`src/rtl/axis_stall_detector.sv`:
```
// Per-channel AXI-Stream stall detector: flags each channel stalled for THRESH
// consecutive cycles and records the first channel to block plus the peak stall length.
module axis_stall_detector #(
  parameter int                NUM_CH   = 15,
  parameter int                THRESH   = 1024,
  parameter int                CNT_W    = 16,
  parameter logic [NUM_CH-1:0] DIR_MASK = {NUM_CH{1'b0}},
  parameter int                IDX_W    = 4
) (
  input  logic              clock,
  input  logic              reset,
  input  logic              enable,
  input  logic              clear,
  input  logic [NUM_CH-1:0] tvalid,
  input  logic [NUM_CH-1:0] tready,
  output logic [NUM_CH-1:0] axis_block_sigs,
  output logic              any_block,
  output logic              first_valid,
  output logic [IDX_W-1:0]  first_ch,
  output logic [CNT_W-1:0]  max_stall
);

  typedef enum logic [1:0] {
    ST_IDLE    = 2'd0,
    ST_COUNT   = 2'd1,
    ST_BLOCKED = 2'd2
  } state_e;

  localparam logic [CNT_W-1:0] CNT_ONE   = {{(CNT_W-1){1'b0}}, 1'b1};
  localparam logic [CNT_W-1:0] CNT_MAX   = {CNT_W{1'b1}};
  localparam logic [CNT_W-1:0] THRESH_C  = CNT_W'(THRESH);
  localparam logic [CNT_W-1:0] THRESH_M1 = CNT_W'(THRESH - 1);

  state_e             r_state      [NUM_CH];
  logic [CNT_W-1:0]   r_cnt        [NUM_CH];
  logic [NUM_CH-1:0]  r_block;
  logic               r_any;
  logic               r_first_valid;
  logic [IDX_W-1:0]   r_first_ch;
  logic [CNT_W-1:0]   r_max;

  state_e             w_state_next [NUM_CH];
  logic [CNT_W-1:0]   w_cnt_next   [NUM_CH];
  logic [NUM_CH-1:0]  w_stall;
  logic [NUM_CH-1:0]  w_hs;
  logic [NUM_CH-1:0]  w_blk_next;
  logic [NUM_CH-1:0]  w_enter;
  logic [CNT_W-1:0]   w_max_next;
  logic [IDX_W-1:0]   w_first_idx;

  // Producer-side channels stall on a full sink, consumer-side on an empty source.
  assign w_stall = (DIR_MASK & tvalid & ~tready) | (~DIR_MASK & tready & ~tvalid);
  assign w_hs    = tvalid & tready;

  // NOTE: every always_comb output gets a default first so no path can infer a latch.
  always_comb begin
    for (int i = 0; i < NUM_CH; i++) begin
      w_state_next[i] = r_state[i];
      w_cnt_next[i]   = r_cnt[i];
      if (!enable) begin
        w_state_next[i] = ST_IDLE;
        w_cnt_next[i]   = '0;
      end else begin
        unique case (r_state[i])
          ST_IDLE: begin
            if (w_stall[i]) begin
              w_state_next[i] = (THRESH == 1) ? ST_BLOCKED : ST_COUNT;
              w_cnt_next[i]   = CNT_ONE;
            end else begin
              w_cnt_next[i]   = '0;
            end
          end
          ST_COUNT: begin
            if (w_hs[i] || !w_stall[i]) begin
              w_state_next[i] = ST_IDLE;
              w_cnt_next[i]   = '0;
            end else if (r_cnt[i] == THRESH_M1) begin
              w_state_next[i] = ST_BLOCKED;
              w_cnt_next[i]   = THRESH_C;
            end else begin
              w_cnt_next[i]   = r_cnt[i] + CNT_ONE;
            end
          end
          ST_BLOCKED: begin
            if (w_hs[i] || !w_stall[i]) begin
              w_state_next[i] = ST_IDLE;
              w_cnt_next[i]   = '0;
            end else if (r_cnt[i] != CNT_MAX) begin
              w_cnt_next[i]   = r_cnt[i] + CNT_ONE;
            end
          end
          default: begin
            w_state_next[i] = ST_IDLE;
            w_cnt_next[i]   = '0;
          end
        endcase
      end
    end
  end

  always_comb begin
    w_max_next  = r_max;
    w_first_idx = '0;
    for (int i = 0; i < NUM_CH; i++) begin
      w_blk_next[i] = (w_state_next[i] == ST_BLOCKED);
      w_enter[i]    = w_blk_next[i] && (r_state[i] != ST_BLOCKED);
      if (w_cnt_next[i] > w_max_next) w_max_next = w_cnt_next[i];
    end
    // Scanning downward leaves the lowest entering index as the winner.
    for (int i = NUM_CH - 1; i >= 0; i--) begin
      if (w_enter[i]) w_first_idx = IDX_W'(i);
    end
  end

  // NOTE: sequential state uses non-blocking assignments so every flop samples pre-edge values.
  // NOTE: the per-channel counter arrays are flops, not RAM, so they are reset with everything else.
  always_ff @(posedge clock or negedge reset) begin
    if (!reset) begin
      for (int i = 0; i < NUM_CH; i++) begin
        r_state[i] <= ST_IDLE;
        r_cnt[i]   <= '0;
      end
      r_block       <= '0;
      r_any         <= 1'b0;
      r_first_valid <= 1'b0;
      r_first_ch    <= '0;
      r_max         <= '0;
    end else if (clear) begin
      for (int i = 0; i < NUM_CH; i++) begin
        r_state[i] <= ST_IDLE;
        r_cnt[i]   <= '0;
      end
      r_block       <= '0;
      r_any         <= 1'b0;
      r_first_valid <= 1'b0;
      r_first_ch    <= '0;
      r_max         <= '0;
    end else begin
      for (int i = 0; i < NUM_CH; i++) begin
        r_state[i] <= w_state_next[i];
        r_cnt[i]   <= w_cnt_next[i];
      end
      r_block <= w_blk_next;
      r_any   <= |w_blk_next;
      r_max   <= w_max_next;
      if (!r_first_valid && (|w_enter)) begin
        r_first_valid <= 1'b1;
        r_first_ch    <= w_first_idx;
      end
    end
  end

  assign axis_block_sigs = r_block;
  assign any_block       = r_any;
  assign first_valid     = r_first_valid;
  assign first_ch        = r_first_ch;
  assign max_stall       = r_max;

endmodule

```
`config.mk`:
```
export PLATFORM = ihp-sg13g2
export DESIGN_NAME = axis_stall_detector
export DESIGN_NICKNAME = d
export VERILOG_FILES = /design/src/rtl/axis_stall_detector.sv
export SDC_FILE = /design/constraint.sdc
export NUM_CORES = 2
export LEC_CHECK = 0
export BUFFER_PORTS_ARGS = -buffer_cell sg13g2_buf_2
export CAP_MARGIN = 20
export CORE_UTILIZATION = 25
export DETAILED_ROUTE_END_ITERATION = 8
export GPL_ROUTABILITY_DRIVEN = 0
export PLACE_DENSITY_LB_ADDON = 0.15
export SYNTH_ARGS = -nofsm -noshare
export SYNTH_HDL_FRONTEND = slang
export SYNTH_SLANG_ARGS = --single-unit
```
`constraint.sdc`:
```
create_clock -name clock -period 18.24 [get_ports clock]
set_input_delay 2.736 -clock clock [delete_from_list [all_inputs] [get_ports clock]]
set_output_delay 2.736 -clock clock [all_outputs]
set_load 0.02 [all_outputs]
```
==> impl_metrics.tcl <==
set metrics [dict create \
    syn_area_sq_um 67030 \
    setup.worst_path.start_class "primary input" \
    dieHeight_um 552.8 \
    synthesis.nets 5445 \
    port_buffers 70 \
    ys_warn_count 1 \
    pre_cts_slack_ns -0.5030 \
    synth_flop_cell "dfrbpq_1" \
    totalWireLength_um 197800 \
    synthCells 5411 \
    finalSetupViolations 0 \
    path_clk_slew_ns 0.03 \
    r2r_end "max_stall[11]$_DFF_PN0_" \
    h-tree-depth 3 \
    period_share 0.9905 \
    synth.distinct_cells 47 \
    overflow 0 \
    num_io_pins 71 \
    cts_tree "built" \
    core_area_sq_um 266000 \
    netlist.area_leader.share 0.2134 \
    syn_area_per_cell_sq_um 12.39 \
    slew_viol_final 0 \
    fillerInstances 18960 \
    grt_pass1_wl_um 284800 \
    wl_per_cell_um 34.12 \
    max_cap_viol_count 0 \
    drc_errors 0 \
    die-area_sq_um 305600 \
    maxSlewHeadroom 0.7192 \
    initial_core_util 0.2520 \
    ys_ff_latch 292 \
    fp-row-count 136 \
    vias_per_cell 6.614 \
    r2r.worst_path.cells 112 \
    cts_hold_buffers 0 \
    timing.rr.start "r_cnt[225]$_DFF_PN0_" \
    yosys.area.top_type "dfrbpq_1" \
    hold_viol_final 0 \
    crit_path_max_incr_delay_ns 0.27 \
    worstMarginPinSlew_ns 0.7040 \
    postRouteAntennaNets 0 \
    fin_skew_ns 0.01271 \
    root_buffer "buf_16" \
    area_delta_synth_final_pct 3.321 \
    drive_gt1_frac 0.08798 \
    rsz0062_at_grt "true" \
    grt_pass1_vias 37610 \
    cp_max_fo 8 \
    slowest_stage "or4_1" \
    crit_required_ns 18.42 \
    whs_endpoint "r_state[14]$_DFF_PN0_" \
    track_usage 0.08088 \
    clkLatencyLatePin_ns 0.31 \
    cts_max_path_buffers 3 \
    yosysMostFrequentCell "nor2_1" \
    synthTopCellsByCount "nor2_1, o21ai_1, nand2_1" \
    critical_path_arrival_ns 18.25 \
    endpoint_kind "register" \
    hpwlAfterDp_um 164900 \
    grt_max_degree 9 \
    finalWorstSetupSlack_ns 0.1736 \
    outcome "finished, final reports clean" \
    antenna_found_initial 0 \
    min-delay-start "r_state[15]$_DFF_PN0_" \
    numCtsBuffers 46 \
    period_needed_ns 18.07 \
    timing.hold.ws_ns 0.3139 \
    hold_class "register to register" \
    drv_fanout 0 \
    ys_seq_area_frac 0.2134 \
    dr_total_vias 38340 \
    drtIter0Drc 2285 \
    worstHoldPathCells 1 \
    synth_top_cells_by_area "dfrbpq_1, nor2_1, o21ai_1" \
    diodes 0 \
    taps 0 \
    dr.pass1.iters 5 \
    critical_path_class "primary input to register" \
    ff2ff_setup_slack_ns 1.52 \
    die_x_um 552.8 \
    fmax_mhz 55.35 \
    clock_sinks 292 \
    fin_nets 5827 \
]
[cells by family (layout without fill, tap and decap cells)]
family                    Yosys count  after routing  share of synthesized area
AOI/OAI and AO/OA                1182           1182                     0.1805
buffers and inverters            1055           1441                     0.1677
DFF                               292            292                     0.2134
muxes                             153            153                    0.04226
xor gates and xnor gates          357            357                    0.07731
and+or+nand+nor                  2372           2372                     0.3188
[per-layer routing]
layer | GRT usage | up-vias | routed length [um]
Metal5 | 0.0006106 | - | 490
Metal4 | 0.002165 | 21 | 6362
Metal3 | 0.1334 | 881 | 88270
Metal2 | 0.1920 | 18220 | 102700
Metal1 | - | 19220 | -
[layout by cell type, fill, tap and decap left out, drive strengths merged, types with 53 or more instances in the layout]
cell type	n
nand2b	115
xor2	110
nand4	112
buf	1198
mux2	151
a21o	125
o21ai	477
a21oi	370
nor2b	72
nor4	129
nor2	739
dfrbpq	292
xnor2	247
nor3	132
a22oi	94
and2	152
or2	76
nand2	412
a221oi	116
and4	69
nand3	196
inv	243
and3	53
[how the worst max path moves through the flow]
stage	start	end	slack (ns)	depth (start not counted)
2_1_floorplan	enable	max_stall[14]$_DFF_PN0_	0.91	136
3_3_place_gp	tvalid[0]	max_stall[0]$_DFF_PN0_	-0.59	106
3_5_place_dp	enable	max_stall[6]$_DFF_PN0_	-0.50	105
4_1_cts	tready[0]	max_stall[1]$_DFF_PN0_	0.02	109
5_1_grt	tready[0]	max_stall[14]$_DFF_PN0_	-0.78	111
6_report	enable	max_stall[11]$_DFF_PN0_	0.17	114
[through the flow]
step	setup TNS (ns)	util	std cells	area, sq um
after floorplan	0	-	5411	67030
after global placement	-8.257	0.2467	5650	65630
after detailed placement	-7.294	0.2467	5650	65630
after CTS	0	0.2552	5704	67890
after global routing	-11.05	0.2604	5797	69260
final	0	0.2604	5797	69260
[repair_timing]
| item | 4_1_cts | 5_1_grt |
|---|---|---|
| pin swaps | 2 | 134 |
| resized for setup | 1 | 125 |
| hold endpoints to repair | 0 | 0 |
| setup endpoints to repair | 15 | 15 |
| setup buffers | 2 | 93 |
[worst max-delay path, delay by kind of cell]
family / cells / cell delay (ns)
xor gates and xnor gates: 3 / 0.35
buffers and inverters: 33 / 3.82
AOI/OAI and AO/OA: 31 / 4.40
and+or+nand+nor: 41 / 5.89
muxes: 6 / 1.02
[final cells by class]
class	count	area, sq um	area share
Inverter	240	1315	0.01899
Multi-Input combinational cell	4064	41860	0.6044
Clock inverter	3	18.14	0.0002620
Sequential cell	292	14300	0.2065
Clock buffer	49	2223	0.03209
Timing Repair Buffer	1149	9538	0.1377
[registers in the layout, summed over array words and instances (netlist names)]
| register | flops |
|---|---|
| first_valid | 1 |
| first_ch | 4 |
| max_stall | 16 |
| r_state | 30 |
| r_cnt | 240 |
| any_block | 1 |
Power is left out: the tool's default activity adds up to more than one toggle a clock period on the data nets, which glitch-free logic cannot reach.
